**config.mk**
```make
export PLATFORM = asap7
export DESIGN_NAME = key_event_module
export DESIGN_NICKNAME = d
export VERILOG_FILES = /design/src/rtl/key_event_module.sv
export SDC_FILE = /design/constraint.sdc
export NUM_CORES = 1
export LEC_CHECK = 0
export ABC_AREA = 1
export BUFFER_PORTS_ARGS = -buffer_cell BUFx3_ASAP7_75t_R
export CAP_MARGIN = 0
export CORE_MARGIN = 1
export CORE_UTILIZATION = 29
export CORNER = WC
export DETAILED_ROUTE_END_ITERATION = 10
export PLACE_DENSITY = 0.58
export SLEW_MARGIN = 20
export SYNTH_ARGS = -nofsm -noshare
export SYNTH_HDL_FRONTEND = slang
export SYNTH_SLANG_ARGS = --single-unit
```
**constraint.sdc**
```tcl
# times in ps, capacitances in fF
create_clock -name clk -period 430 [get_ports clk]
set_input_delay 43 -clock clk [delete_from_list [all_inputs] [get_ports clk]]
set_output_delay 43 -clock clk [all_outputs]
set_load 0.5 [all_outputs]
```
**src/rtl/key_event_module.sv**
```systemverilog
// Multi-key push-button front end: sync, debounce, press/release/long/repeat events.
// Latency: events and key_level update DEB_CYCLES+2 clocks after a stable key change is first sampled.
// No backpressure: every event is a one-clock pulse that downstream logic must take when it appears.
module key_event_module #(
  parameter int KEY_NUM     = 4,
  parameter int DEB_CYCLES  = 1_000_000,
  parameter int LONG_CYCLES = 50_000_000,
  parameter int REP_CYCLES  = 10_000_000
) (
  input  logic               clk,
  input  logic               rst_n,
  input  logic [KEY_NUM-1:0] key,
  output logic [KEY_NUM-1:0] key_level,
  output logic [KEY_NUM-1:0] key_out,
  output logic [KEY_NUM-1:0] key_release,
  output logic [KEY_NUM-1:0] key_long,
  output logic [KEY_NUM-1:0] key_repeat
);

  localparam int DW       = $clog2(DEB_CYCLES + 1);
  localparam int HOLD_MAX = (LONG_CYCLES > REP_CYCLES) ? LONG_CYCLES : REP_CYCLES;
  localparam int HW       = $clog2(HOLD_MAX + 1);

  localparam logic [DW-1:0] DEB_LAST  = DW'(DEB_CYCLES - 1);
  localparam logic [HW-1:0] LONG_LAST = HW'(LONG_CYCLES - 1);
  localparam logic [HW-1:0] REP_LAST  = HW'(REP_CYCLES - 1);

  typedef enum logic [1:0] {REL, PRS, LNG} state_t;

  for (genvar i = 0; i < KEY_NUM; i++) begin : g_key
    logic          sync1_q, sync2_q;
    logic [DW-1:0] deb_q, deb_d;
    logic          acc_q, acc_d;        // accepted level, active-high
    state_t        state_q, state_d;
    logic [HW-1:0] hold_q, hold_d;
    logic          lvl_q, lvl_d;
    logic          out_q, out_d;
    logic          rel_q, rel_d;
    logic          long_q, long_d;
    logic          rep_q, rep_d;
    logic          press_evt, release_evt;

    // Two-flop synchroniser; reset to released so a held key re-reports after reset.
    always_ff @(posedge clk or negedge rst_n) begin
      if (!rst_n) begin
        sync1_q <= 1'b1;
        sync2_q <= 1'b1;
      end else begin
        sync1_q <= key[i];
        sync2_q <= sync1_q;
      end
    end

    // Debounce: count consecutive clocks the synced key disagrees with the accepted level.
    always_comb begin
      deb_d = '0;
      acc_d = acc_q;
      if (~sync2_q != acc_q) begin
        if (deb_q == DEB_LAST) begin
          acc_d = ~acc_q;
        end else begin
          deb_d = deb_q + 1'b1;
        end
      end
    end

    // Accepted-level change is turned into an FSM event one clock later, aligned with key_level.
    assign press_evt   = acc_q & ~lvl_q;
    assign release_evt = ~acc_q & lvl_q;

    // Hold FSM next state and event pulses; release always wins over long/repeat.
    always_comb begin
      state_d = state_q;
      hold_d  = hold_q;
      lvl_d   = acc_q;
      out_d   = 1'b0;
      rel_d   = 1'b0;
      long_d  = 1'b0;
      rep_d   = 1'b0;
      case (state_q)
        REL: begin
          hold_d = '0;
          if (press_evt) begin
            state_d = PRS;
            out_d   = 1'b1;
          end
        end
        PRS: begin
          if (release_evt) begin
            state_d = REL;
            rel_d   = 1'b1;
            hold_d  = '0;
          end else if (hold_q == LONG_LAST) begin
            state_d = LNG;
            long_d  = 1'b1;
            hold_d  = '0;
          end else begin
            hold_d = hold_q + 1'b1;
          end
        end
        LNG: begin
          if (release_evt) begin
            state_d = REL;
            rel_d   = 1'b1;
            hold_d  = '0;
          end else if (hold_q == REP_LAST) begin
            rep_d  = 1'b1;
            hold_d = '0;
          end else begin
            hold_d = hold_q + 1'b1;
          end
        end
        default: begin
          state_d = REL;
          hold_d  = '0;
        end
      endcase
    end

    // State, counters and registered outputs.
    always_ff @(posedge clk or negedge rst_n) begin
      if (!rst_n) begin
        deb_q   <= '0;
        acc_q   <= 1'b0;
        state_q <= REL;
        hold_q  <= '0;
        lvl_q   <= 1'b0;
        out_q   <= 1'b0;
        rel_q   <= 1'b0;
        long_q  <= 1'b0;
        rep_q   <= 1'b0;
      end else begin
        deb_q   <= deb_d;
        acc_q   <= acc_d;
        state_q <= state_d;
        hold_q  <= hold_d;
        lvl_q   <= lvl_d;
        out_q   <= out_d;
        rel_q   <= rel_d;
        long_q  <= long_d;
        rep_q   <= rep_d;
      end
    end

    assign key_level[i]   = lvl_q;
    assign key_out[i]     = out_q;
    assign key_release[i] = rel_q;
    assign key_long[i]    = long_q;
    assign key_repeat[i]  = rep_q;
  end

endmodule

```
# Word level (Yosys, flattened, before mapping)
# Cells that the tools add are included.
[totals] in_bits=6 ff_bits=224 out_inout_bits=20
[classes] reduce_logical=16 n_addsub=8 n_eq_ne=36 n_mux=88 n_bitwise=20
[ops] op="26-bit two-way mux" n=16
[ops] op="26-bit one-hot mux with 2 select lines" n=4
[ops] op="20-bit two-way mux" n=8
[ops] op="26-bit by 1-bit adder with 26-bit output, second input constant" n=4
[ops] op="26-bit by 24-bit == test with 1-bit output, second input constant" n=4
[ops] op="26-bit == test, second input constant" n=4
[ops] op="20-bit by 1-bit adder with 20-bit output, second input constant" n=4
[ops] op="20-bit == test, second input constant" n=4
[ops] op="1-bit two-way mux" n=40
[ops] op="2-bit two-way mux" n=16
[ops] op="2-bit one-hot mux with 3 select lines" n=4
[ops] op="2-bit != test, second input constant" n=8
[ops] op="3-bit != test, second input constant" n=4
[ops] op="1-bit inverter" n=12
[ops] op="3-bit AND reduction" n=4
[ops] op="1-bit bitwise AND" n=8
[ops] op="2-bit by 1-bit == test with 1-bit output, second input constant" n=4
[ops] op="2-bit == test, second input constant" n=4
[ops] op="2-bit logical NOT" n=4
[ops] op="2-bit AND reduction" n=4
[ops] op="2-bit OR reduction" n=4
[ops] op="1-bit != test" n=4

# Depth between registers and ports, before layout
# Gate-level depths: netlist (run 1).
[depth] word_depth=4 ltp_mapped=9 ltp_nobuf=9

# Least setup slack after synthesis (run 1)
# Ideal clock, no wire load.
[synth_path] kind="flip-flop to flip-flop" from="register g_key[1].hold_q[19]" to="register g_key[1].hold_q[10]" n_path_buf=1 setup_slack_ps=-25.1 setup_time_ps=35.0 synth_period_minus_slack_ps=455.1 stages_incl_launch_ff=10 t_arrival_ps=420.1 path_cell_list="DFFASRHQNx1 INVx4 NAND2x2 NOR2x2 NAND2x2 NOR3x1 AOI21x1 NOR2x2 BUFx12f NOR2x2"
[synth_via] elab_chain_len=4 word_cells_on_any_way=7 cone_classes="2 x eq/ne; 5 x mux"
[synth_lines] element="from (decl)" line_no="35" rtl="logic [HW-1:0] hold_q, hold_d;"
[synth_lines] element="from (signal assigned)" line_no="136" rtl="hold_q <= hold_d;"
[synth_lines] element="26-bit by 24-bit == test with 1-bit output / 26-bit == test (equally long branches)" line_no="106, 93"
[synth_lines] element="26-bit two-way mux, on equally long branches" line_no="106, 93"
[synth_lines] element="26-bit two-way mux, on equally long branches" line_no="102, 89"
[synth_lines] element="26-bit one-hot mux with 2 select lines (*)" line_no="80" rtl="case (state_q)"
[synth_lines] element="net g_key[1].hold_d[10]" line_no="35"
# The timed path passes the listed nets; every way through them passes the cells marked *.
# A chain may end at the register's enable or synchronous reset.

# Worst setup path in the final report (run 1)
[layout_path] from="register g_key[2].hold_q[1]" to="register g_key[2].hold_q[24]"
[layout_via] elab_chain_len=4 word_cells_on_any_way=8 cone_classes="1 x add/sub; 2 x eq/ne; 5 x mux"
[layout_lines] element="from (decl)" line_no="35"
[layout_lines] element="from (signal assigned)" line_no="136"
[layout_lines] element="26-bit by 1-bit adder with 26-bit output (tied with other cells)" line_no="98, 110"
[layout_lines] element="26-bit two-way mux, on equally long branches" line_no="106, 93"
[layout_lines] element="26-bit two-way mux, on equally long branches" line_no="102, 89"
[layout_lines] element="26-bit one-hot mux with 2 select lines (*)" line_no="80"
[layout_lines] element="net g_key[2].hold_d[24]" line_no="35"
# Marks and branches as above.

==> results of run 1 <==
[cells in the final DEF (no fill, tap or decap)]
| cell type | Yosys | final |
|---|---|---|
| AOI21x1_ASAP7_75t_R | 40 | 40 |
| NAND2x2_ASAP7_75t_R | 7 | 11 |
| BUFx3_ASAP7_75t_R | 4 | 30 |
| NAND3x1_ASAP7_75t_R | 48 | 45 |
| BUFx8_ASAP7_75t_R | 0 | 6 |
| AO21x1_ASAP7_75t_R | 28 | 28 |
| OR4x1_ASAP7_75t_R | 6 | 6 |
| NOR3x2_ASAP7_75t_R | 1 | 1 |
| DFFASRHQNx1_ASAP7_75t_R | 224 | 224 |
| INVx1_ASAP7_75t_R | 194 | 193 |
| INVx4_ASAP7_75t_R | 2 | 2 |
| OA211x2_ASAP7_75t_R | 2 | 2 |
| NAND3x2_ASAP7_75t_R | 2 | 5 |
| BUFx5_ASAP7_75t_R | 0 | 1 |
| BUFx2_ASAP7_75t_R | 28 | 143 |
| XOR2x2_ASAP7_75t_R | 45 | 45 |
| OR3x1_ASAP7_75t_R | 14 | 14 |
| NOR2x2_ASAP7_75t_R | 24 | 28 |
| BUFx16f_ASAP7_75t_R | 0 | 14 |
| OA21x2_ASAP7_75t_R | 21 | 21 |
| NAND2x1_ASAP7_75t_R | 148 | 144 |
| OR2x2_ASAP7_75t_R | 10 | 10 |
| AND3x1_ASAP7_75t_R | 79 | 79 |
| BUFx10_ASAP7_75t_R | 0 | 1 |
| NOR3x1_ASAP7_75t_R | 25 | 25 |
| AOI22x1_ASAP7_75t_R | 4 | 4 |
| BUFx6f_ASAP7_75t_R | 4 | 5 |
| AND4x1_ASAP7_75t_R | 18 | 18 |
| INVx2_ASAP7_75t_R | 3 | 4 |
| AND2x2_ASAP7_75t_R | 61 | 61 |
| XNOR2x2_ASAP7_75t_R | 34 | 34 |
| AOI211x1_ASAP7_75t_R | 1 | 1 |
| CKINVDCx5p33_ASAP7_75t_R | 0 | 1 |
| NOR2x1_ASAP7_75t_R | 236 | 232 |
| OAI21x1_ASAP7_75t_R | 39 | 39 |
| TIEHIx1_ASAP7_75t_R | 1 | 224 |
[through the flow]
step / hold slack [ps] / util (%) / setup TNS [ps] / std cells
after CTS: 10.6 / 34.1 / 0 / 1965
after detailed placement: 48.1 / 32.9 / -0.646 / 1921
after global routing: 13.4 / 34.3 / -1.52 / 1979
after global placement: 48.0 / 32.9 / 0 / 1921
after floorplan: 0.158 / - / -235 / 1578
final: 13.6 / 34.3 / 0 / 1979
[final timing paths]
kind	startpoint	end	slack [ps]
max in group asynchronous	rst_n	g_key[3].sync1_q	298
min in group clk	key[0]	g_key[0].sync1_q	27
hold reg to reg	g_key[3].sync1_q	g_key[3].sync2_q	68
setup / recovery	g_key[2].hold_q[1]	g_key[2].hold_q[24]	11
setup reg to reg	g_key[2].hold_q[1]	g_key[2].hold_q[24]	11
hold / removal	rst_n	g_key[1].deb_q[5]	14
[flip-flops by register name (all words and copies together), names as in the netlist]
register and count:
g_key.hold_q 104, g_key.deb_q 80, g_key.state_q 8, g_key.acc_q 4
g_key.long_q 4, g_key.lvl_q 4, g_key.out_q 4, g_key.rel_q 4
g_key.rep_q 4, g_key.sync1_q 4, g_key.sync2_q 4
[worst register-to-register path: cells and delay by family, from the launching register on]
| family | cells | stage delay [ps] |
|---|---|---|
| xor gates and xnor gates | 1 | 56 |
| and+or+nand+nor | 5 | 225 |
| DFF | 1 | 107 |
[what timing repair did]
item	in CTS	in global routing
endpoints found under the setup margin	2	50
pin swaps	0	6
gates cloned	0	0
setup buffers	0	14
endpoints found under the hold margin	69	0
hold buffers	19	0
[per-layer routing]
| layer | wire [µm] | part of all wire (%) | up-vias |
|---|---|---|---|
| M6 | 0 | 0 | 0 |
| M7 | 0 | 0 | - |
| M3 | 1580 | 51 | 280 |
| M2 | 1320 | 42 | 6710 |
| M1 | - | - | 4719 |
| M5 | 64 | 2.0 | 0 |
| M4 | 158 | 5.1 | 47 |
[logic make-up (layout without fill, tap and decap cells)]
| logic type | Yosys count | after routing | synth area share (%) |
|---|---|---|---|
| simple gates | 679 | 679 | 35.1 |
| buf+inv | 237 | 400 | 6.34 |
| flops | 224 | 224 | 44.2 |
| compound gates | 135 | 135 | 7.70 |
| xor+xnor | 79 | 79 | 6.60 |
| other cells | 1 | 224 | 0.0228 |
[synth_stat cells (2+ instances only)]
cell type                instances
OR3x1_ASAP7_75t_R               14
XOR2x2_ASAP7_75t_R              45
NAND3x1_ASAP7_75t_R             48
AND4x1_ASAP7_75t_R              18
BUFx2_ASAP7_75t_R               28
INVx4_ASAP7_75t_R                2
DFFASRHQNx1_ASAP7_75t_R        224
INVx2_ASAP7_75t_R                3
AND3x1_ASAP7_75t_R              79
NAND3x2_ASAP7_75t_R              2
BUFx3_ASAP7_75t_R                4
NOR2x2_ASAP7_75t_R              24
AOI22x1_ASAP7_75t_R              4
AO21x1_ASAP7_75t_R              28
INVx1_ASAP7_75t_R              194
BUFx6f_ASAP7_75t_R               4
AND2x2_ASAP7_75t_R              61
XNOR2x2_ASAP7_75t_R             34
NOR3x1_ASAP7_75t_R              25
AOI21x1_ASAP7_75t_R             40
OAI21x1_ASAP7_75t_R             39
NAND2x1_ASAP7_75t_R            148
OA211x2_ASAP7_75t_R              2
NOR2x1_ASAP7_75t_R             236
NAND2x2_ASAP7_75t_R              7
OA21x2_ASAP7_75t_R              21
OR2x2_ASAP7_75t_R               10
OR4x1_ASAP7_75t_R                6
[area by class of cell]
cell class	count	area (µm²)	share of cell area (%)
clock buffer	24	5.73	2.53
timing repair buffer	176	13.9	6.15
clock inverter	1	0.321	0.142
tap	238	6.94	3.07
sequential	224	84.9	37.5
tie	224	9.80	4.33
multi-input combinational	893	95.8	42.3
inverter	199	8.85	3.91
[power groups by stage]
stage | logic, mW | registers, mW | clock network, mW
2_1_floorplan | 0.0211 | 0.280 | 0
5_1_grt | 0.0431 | 0.273 | 0.413
4_1_cts | 0.0395 | 0.274 | 0.397
3_3_place_gp | 0.0364 | 0.280 | 0
3_5_place_dp | 0.0366 | 0.280 | 0
6_report | 0.0393 | 0.274 | 0.385
==> reports/qor.yml, run 1 <==
endpoint_kind: "flip-flop"
final_layout_size_suffix_gt1_share_pct: 24.4
sum_of_internal_switching_and_leakage_power_mw: 0.698
synthDominantCellAreaShare_pct: 44.2
power.density_cell_area_nw_per_um2: 3080
standard_cell_core_area_um2: 659
path_max_fanout: 6
criticalPathCategory: "flip-flop to flip-flop"
internal_power_mw: 0.495
io_pins: 26
fp.dieW_um: 27.7
placement.cell_area_um2: 217
synth.yosys.warnings: 1
worst_stage_delay_on_the_critical_path_ps: 107
grt_pass1_vias: 11265
initial_utilization_pct: 29.1
synth_largest_area_cell: "DFFASRHQNx1_ASAP7_75t_R"
area.growth.synth_to_final_pct: 17.8
cp_num_cells: 6
cts_htree_levels: 1
proportion_of_synthesized_chip_area_in_sequential_cells_pct: 44.2
final_area_um2: 226
dpl_worst_slack_ps: -0.646
grtUsagem3_pct: 10.6
period_share_pct: 97.6
placementRows: 95
drc: 0
critical_path.n_buffers_inverters: 0
numClockSinks: 224
r2r_cells: 6
cts_buffer_depth: 3
arr_time_crit_path_ps: 506
die_h_um: 27.7
clk_pin_slew_worst_paths_ps: 21
ant_nets: 0
count_of_input_and_output_buffers: 25
nNetsFinal: 1740
syn-instance-count: 1355
routing_layer_with_the_top_usage_in_global_route: "M2"
setup_ws_ps: 10.5
routabilityCongestion: 0.553
comb_power_share_pct: 5.6
power.static_leakage_nw: 2230
timing.critical_path.max_delay_family: "simple AND/OR/NAND/NOR gates"
timing.hold.worst.class: "input port to async pin"
max_clock_freq_mhz: 2380
syn-cell-area_um2: 192
numCtsBuffers: 16
postSynthRegisterBits: 224
drt_first_iter_violations: 211
die_footprint_um2: 769
antenna-diode-count: 0
layout.filler_cells: 3084
wire_length_of_the_first_global_routing_pass_mm: 5.31
power.share.switching_pct: 28.8
vias: 11756
outcome: "finished, final reports clean"
synthDistinctLibCells: 33
synth-async-reset-ratio_pct: 100
net-switching-power_mw: 0.201
grtUsagem4_pct: 0.963
cp_cell_sequence: "NOR2x2 -> NAND2x1 -> NOR3x1 -> NAND3x1 -> XOR2x2 -> NOR2x1"
maxCapViolations: 0
p_seq_share_pct: 39.2
period_minus_slack_ps: 419
wl_per_cell_um: 1.58
rsz_0062_raised_after_global_routing: "yes"
slew-limit-headroom_pct: 51.1
power.clock.fraction_pct: 55.2
worst_clock_skew_ps: 12.4
worstSkewPairLatency_ps: 123
number_of_vias_per_cell: 5.94
grt_usage_pct: 5.05
tritoncts: "done"
setup_viol: 0
synth.top_cells.by_area: "DFFASRHQNx1_ASAP7_75t_R, NOR2x1_ASAP7_75t_R, NAND2x1_ASAP7_75t_R"
routed_wirelength_mm: 3.12
critical-path-slowest-cell: "DFFASRHQNx1_ASAP7_75t_R"
root_buffer: "BUFx8_ASAP7_75t_R"
yosys_most_used_dff: "DFFASRHQNx1_ASAP7_75t_R"
peakVddDrop_mv: 1.91
synth_area_per_cell_um2: 0.142
grt_remaining_overflow: 0
final-max-slew-violation-count: 0
worstMarginPinSlew_ps: 157
maximum_number_of_pins_on_one_net_before_global_route_repair: 66
setup.worst_path.start_class: "flip-flop"
finalHoldViolations: 0
drt-pass1-iter-count: 4
detailed_place_hpwl_mm: 2.29
worst-endpoint-required_ps: 517
m2_track_utilization_from_global_routing_pct: 12.2
Note: power is estimated with default switching activity, not from simulation.
==> inputs of run 2 (changes only) <==
==> constraint.sdc (replaced) <==
# times in ps, capacitances in fF
create_clock -name clk -period 430 [get_ports clk]
set_input_delay 0 -clock clk [delete_from_list [all_inputs] [get_ports clk]]
set_output_delay 0 -clock clk [all_outputs]
set_load 0.5 [all_outputs]
==> reports/qor.yml, run 2 (synthesized netlist as in run 1, its figures left out) <==
drc: 0
drt-pass1-iter-count: 3
wire_length_on_m3_mm: 1.60
setup_tns_ps: 0
worst_stage_delay_on_the_critical_path_ps: 106
end_point_of_the_most_critical_hold_path: "g_key[0].sync1_q"
net-switching-power_mw: 0.207
die_h_um: 27.7
path_max_fanout: 6
cts_buffer_depth: 3
placementRows: 95
fp.dieW_um: 27.7
area.growth.synth_to_final_pct: 18.8
final-max-slew-violation-count: 0
holdCritStartpoint: "key[0]"
worst-endpoint-required_ps: 522
placement.cell_area_um2: 217
leading_cell_types_in_the_layout_fill_and_taps_excluded: "NOR2x1_ASAP7_75t_R, DFFASRHQNx1_ASAP7_75t_R, TIEHIx1_ASAP7_75t_R, INVx1_ASAP7_75t_R, BUFx2_ASAP7_75t_R"
grt_usage_pct: 5.02
criticalPathCategory: "flip-flop to flip-flop"
number_of_vias_per_cell: 5.96
worstMarginPinSlew_ps: 188
root_buffer: "BUFx8_ASAP7_75t_R"
multi_input_comb_area_um2: 96.1
layout.cells.non_filler: 1999
top_regs: "g_key.hold_q (104), g_key.deb_q (80), g_key.state_q (8)"
nNetsFinal: 1757
power.static_leakage_nw: 2270
reg_with_most_ffs: "g_key.hold_q"
maxCapViolations: 0
m2Wirelength_mm: 1.36
r2r_cells: 6
standard_cell_core_area_um2: 659
detailed_place_hpwl_mm: 2.31
most_common_cell_after_layout_fill_and_taps_aside: "NOR2x1_ASAP7_75t_R"
cts_htree_levels: 1
m4_length_um: 151
cp_cell_sequence: "NOR2x2 -> NAND2x1 -> NOR3x1 -> NAND3x1 -> XOR2x2 -> NOR2x1"
slew-limit-headroom_pct: 41.3
outcome: "finished, final reports clean"
io_pins: 26
internal_power_mw: 0.515
setup_viol: 0
worstSkewPairLatency_ps: 123
power.density_cell_area_nw_per_um2: 3170
routabilityCongestion: 0.560
crit-reg2reg-launch: "g_key[2].hold_q[1]"
dp.cells: 1916
first_element_of_the_critical_path: "g_key[2].hold_q[1]"
clk_pin_slew_worst_paths_ps: 21
final.hold.worst_slack_ps: 9.12
numCtsBuffers: 16
wl_per_cell_um: 1.59
worstReg2RegEnd: "g_key[2].hold_q[24]"
final_layout_size_suffix_gt1_share_pct: 25.5
worst_clock_skew_ps: 12.6
numClockSinks: 224
seq_area_um2: 84.9
final_area_um2: 228
layout.filler_cells: 3103
endpoint_kind: "flip-flop"
largest_reg_flops: 104
peakVddDrop_mv: 1.97
antenna-diode-count: 0
arr_time_crit_path_ps: 509
die_footprint_um2: 769
initial_utilization_pct: 29.1
drt_first_iter_violations: 146
power.clock.fraction_pct: 56.6
ant_nets: 0
whs_path_cells: 6
setup.worst_path.start_class: "flip-flop"
wire_length_of_the_first_global_routing_pass_mm: 5.27
finalHoldViolations: 0
worst-r2r-setup-slack_ps: 13
period_share_pct: 96.9
power.share.switching_pct: 28.6
p_seq_share_pct: 37.8
vias: 11917
critical-path-slowest-cell: "DFFASRHQNx1_ASAP7_75t_R"
grt_pass1_vias: 11184
maximum_number_of_pins_on_one_net_before_global_route_repair: 61
rsz_0062_raised_after_global_routing: "yes"
comb_power_share_pct: 5.6
routed_wirelength_mm: 3.18
max_clock_freq_mhz: 2400
grt_remaining_overflow: 0
sum_of_internal_switching_and_leakage_power_mw: 0.724
period_minus_slack_ps: 417
tritoncts: "done"
timing.hold.worst.class: "input port to flip-flop"
count_of_input_and_output_buffers: 25
## run 2: cell type report
type                    instances  area share, %
tie cells                     224           4.29
repair buffers                193           6.70
well taps                     238           3.04
clock buffers                  25           2.70
multi-input cells             893           42.1
inverters                     199           3.88
clock inverters                 3          0.115
flip-flops and latches        224           37.2
## run 2: worst max-delay path by stage
stage                                     end  slack (ps)  cells after the start
after floorplan           g_key[1].hold_q[10]         -23                      9
after global placement    g_key[0].hold_q[22]           3                      8
after detailed placement  g_key[0].hold_q[22]           4                      8
after CTS                 g_key[0].hold_q[22]         0.7                      8
after global routing       g_key[1].hold_q[2]          -4                      9
final                     g_key[2].hold_q[24]          13                      6
## run 2: critical path, delay by kind of cell (launching register included)
| family | cells | cell delay, ps |
|---|---|---|
| AND/OR/NAND/NOR | 5 | 225 |
| flip-flops | 1 | 106 |
| XOR/XNOR | 1 | 55 |
## run 2: repair_timing
action                     in CTS  in global routing
setup buffers                   0                 29
hold endpoints to repair      209                  0
hold buffers                   26                  0
setup endpoints to repair       0                 42
## run 2: per-layer routing
| metal | track usage (%) | vias to the layer above | share of wire (%) |
|---|---|---|---|
| M7 | 0 | - | 0 |
| M6 | 0 | 0 | 0 |
| M5 | 0.921 | 0 | 2.1 |
| M4 | 0.953 | 50 | 4.7 |
| M3 | 10.4 | 280 | 50 |
| M2 | 12.1 | 6832 | 43 |
| M1 | - | 4755 | - |
## run 2: power groups by stage
stage | clock network (mW) | registers (mW) | logic, mW
4_1_cts | 0.420 | 0.274 | 0.0402
2_1_floorplan | 0 | 0.280 | 0.0211
3_5_place_dp | 0 | 0.280 | 0.0365
3_3_place_gp | 0 | 0.280 | 0.0363
6_report | 0.410 | 0.274 | 0.0405
5_1_grt | 0.436 | 0.273 | 0.0442
## run 2: per-stage QoR
stage	setup slack [ps]	utilization [%]
floorplan	-23.4	-
global placement	3.32	32.9
detailed placement	3.94	32.9
CTS	0.671	34.2
global route	-3.86	34.6
finish	13.1	34.6
==> inputs of run 3 (changes only) <==
- PLACE_DENSITY: 0.58 -> not set
- SLEW_MARGIN: 20 -> not set
==> reports/qor.yml, run 3 (synthesized netlist as in run 1, its figures left out) <==
outcome: "finished, violations left"
failed_checks: "hold timing"
worstReg2RegEnd: "g_key[0].hold_q[7]"
wire_length_of_the_first_global_routing_pass_mm: 5.21
sum_of_internal_switching_and_leakage_power_mw: 0.721
routed_wirelength_mm: 3.10
final.hold.worst_slack_ps: -4.90
io_pins: 26
setup_viol: 0
most_common_cell_after_layout_fill_and_taps_aside: "NOR2x1_ASAP7_75t_R"
maxCapViolations: 0
worst_clock_skew_ps: 10.6
ant_nets: 0
reg_with_most_ffs: "g_key.hold_q"
initial_utilization_pct: 29.1
layout.filler_cells: 3023
clk_pin_slew_worst_paths_ps: 22
fp.dieW_um: 27.7
die_footprint_um2: 769
worst-r2r-setup-slack_ps: 13
routabilityCongestion: 0.543
antenna-diode-count: 0
detailed_place_hpwl_mm: 2.28
count_of_input_and_output_buffers: 25
area.growth.synth_to_final_pct: 18.4
vias: 11798
standard_cell_core_area_um2: 659
grt_usage_pct: 4.94
nNetsFinal: 1745
grtUsagem3_pct: 10.5
setup.worst_path.start_class: "flip-flop"
numCtsBuffers: 16
critical_path.n_buffers_inverters: 1
timing.hold.worst.class: "input port to async pin"
criticalPathCategory: "flip-flop to flip-flop"
worst_stage_delay_on_the_critical_path_ps: 117
leading_cell_types_in_the_layout_fill_and_taps_excluded: "NOR2x1_ASAP7_75t_R, DFFASRHQNx1_ASAP7_75t_R, TIEHIx1_ASAP7_75t_R, INVx1_ASAP7_75t_R, BUFx2_ASAP7_75t_R"
final_layout_size_suffix_gt1_share_pct: 25.1
multi_input_comb_area_um2: 96.2
dp.cells: 1916
worst-endpoint-required_ps: 515
m2_track_utilization_from_global_routing_pct: 11.8
wl_per_cell_um: 1.56
peakVddDrop_mv: 3.05
arr_time_crit_path_ps: 502
layout.cells.non_filler: 1986
worstSkewPairLatency_ps: 120
path_max_fanout: 9
placement.cell_area_um2: 217
root_buffer: "BUFx8_ASAP7_75t_R"
die_h_um: 27.7
drt-pass1-iter-count: 2
final_area_um2: 227
tritoncts: "done"
drt_first_iter_violations: 183
grtUsagem4_pct: 0.807
r2r_cells: 8
largest_reg_flops: 104
grt_remaining_overflow: 0
period_share_pct: 97.0
final-max-slew-violation-count: 0
finalHoldViolations: 3
final_util_pct: 34.5
period_minus_slack_ps: 417
worstMarginPinSlew_ps: 194
numClockSinks: 224
slew-limit-headroom_pct: 39.3
cts_buffer_depth: 3
top_regs: "g_key.hold_q (104), g_key.deb_q (80), g_key.state_q (8)"
drc: 0
critical-path-slowest-cell: "DFFASRHQNx1_ASAP7_75t_R"
seq_area_um2: 84.9
cp_cell_sequence: "NAND2x1 -> NOR2x1 -> NAND2x1 -> NOR3x1 -> AOI21x1 -> NOR2x2 -> BUFx3 -> AOI21x1"
placementRows: 95
timing.critical_path.max_delay_family: "simple AND/OR/NAND/NOR gates"
routing_layer_with_the_top_usage_in_global_route: "M2"
power.density_cell_area_nw_per_um2: 3170
grt_pass1_vias: 11187
endpoint_kind: "flip-flop"
max_clock_freq_mhz: 2400
cts_htree_levels: 1
power.static_leakage_nw: 2250
number_of_vias_per_cell: 5.94
crit-reg2reg-launch: "g_key[0].hold_q[18]"
maximum_number_of_pins_on_one_net_before_global_route_repair: 71
[run 3: cell count changes in the layout (fill, tap and decap cells not counted), moves of 2 or more]
cell,before,now
BUFx2_ASAP7_75t_R,154,144
BUFx3_ASAP7_75t_R,33,29
BUFx5_ASAP7_75t_R,2,0
BUFx6f_ASAP7_75t_R,4,6
BUFx8_ASAP7_75t_R,7,5
INVx5_ASAP7_75t_R,0,2
NOR2x1_ASAP7_75t_R,231,229
NOR2x2_ASAP7_75t_R,29,31
[run 3: report_power, final]
part / internal [mW] / total, mW / leakage [nW] / switching, mW
sequential: 0.271 / 0.273 / 410 / 0.00196
combinational: 0.00938 / 0.0399 / 1700 / 0.0288
clock: 0.228 / 0.407 / 134 / 0.179
total: 0.509 / 0.721 / 2250 / 0.210
[run 3: worst max-delay path by stage]
stage,cells past startpoint,end,slack (ps),from
after global routing,7,g_key[2].hold_q[11],-1,g_key[2].hold_q[0]
after floorplan,9,g_key[1].hold_q[10],-23,g_key[1].hold_q[19]
after detailed placement,8,g_key[0].hold_q[22],4,g_key[0].hold_q[3]
after global placement,8,g_key[0].hold_q[22],6,g_key[0].hold_q[3]
final,8,g_key[0].hold_q[7],13,g_key[0].hold_q[18]
after CTS,6,g_key[2].hold_q[24],0.7,g_key[2].hold_q[9]
[run 3: area by class of cell]
type                            instances  share of cell area (%)
Clock inverter                          5                   0.218
Sequential cell                       224                    37.3
Clock buffer                           22                    2.58
Inverter                              199                    3.89
Tie cell                              224                    4.31
Timing Repair Buffer                  181                    6.30
Tap cell                              238                    3.05
Multi-Input combinational cell        893                    42.3
[run 3: metal layers]
layer / wire (µm) / vias to the layer above
M7: 0 / -
M6: 0 / 0
M5: 55 / 0
M4: 158 / 51
M3: 1590 / 273
M2: 1300 / 6744
M1: - / 4730
[run 3: per-stage QoR]
stage | worst slack, ps | setup TNS, ps
2_1_floorplan | -23.4 | -235
3_3_place_gp | 5.61 | 0
3_5_place_dp | 4.14 | 0
4_1_cts | 0.676 | 0
5_1_grt | -1.15 | -1.16
6_report | 12.7 | 0
[run 3: what timing repair did]
action | CTS | global route
pin swaps | 0 | 3
setup endpoints to repair | 1 | 57
hold buffers | 25 | 0
endpoints found under the hold margin | 124 | 0
setup buffers | 1 | 17
[run 3: tightest hold or removal path, stage by stage]
cell and delay (ps):
BUFx2_ASAP7_75t_R 19, BUFx2_ASAP7_75t_R 23, BUFx2_ASAP7_75t_R 24, BUFx10_ASAP7_75t_R 32, BUFx8_ASAP7_75t_R 64
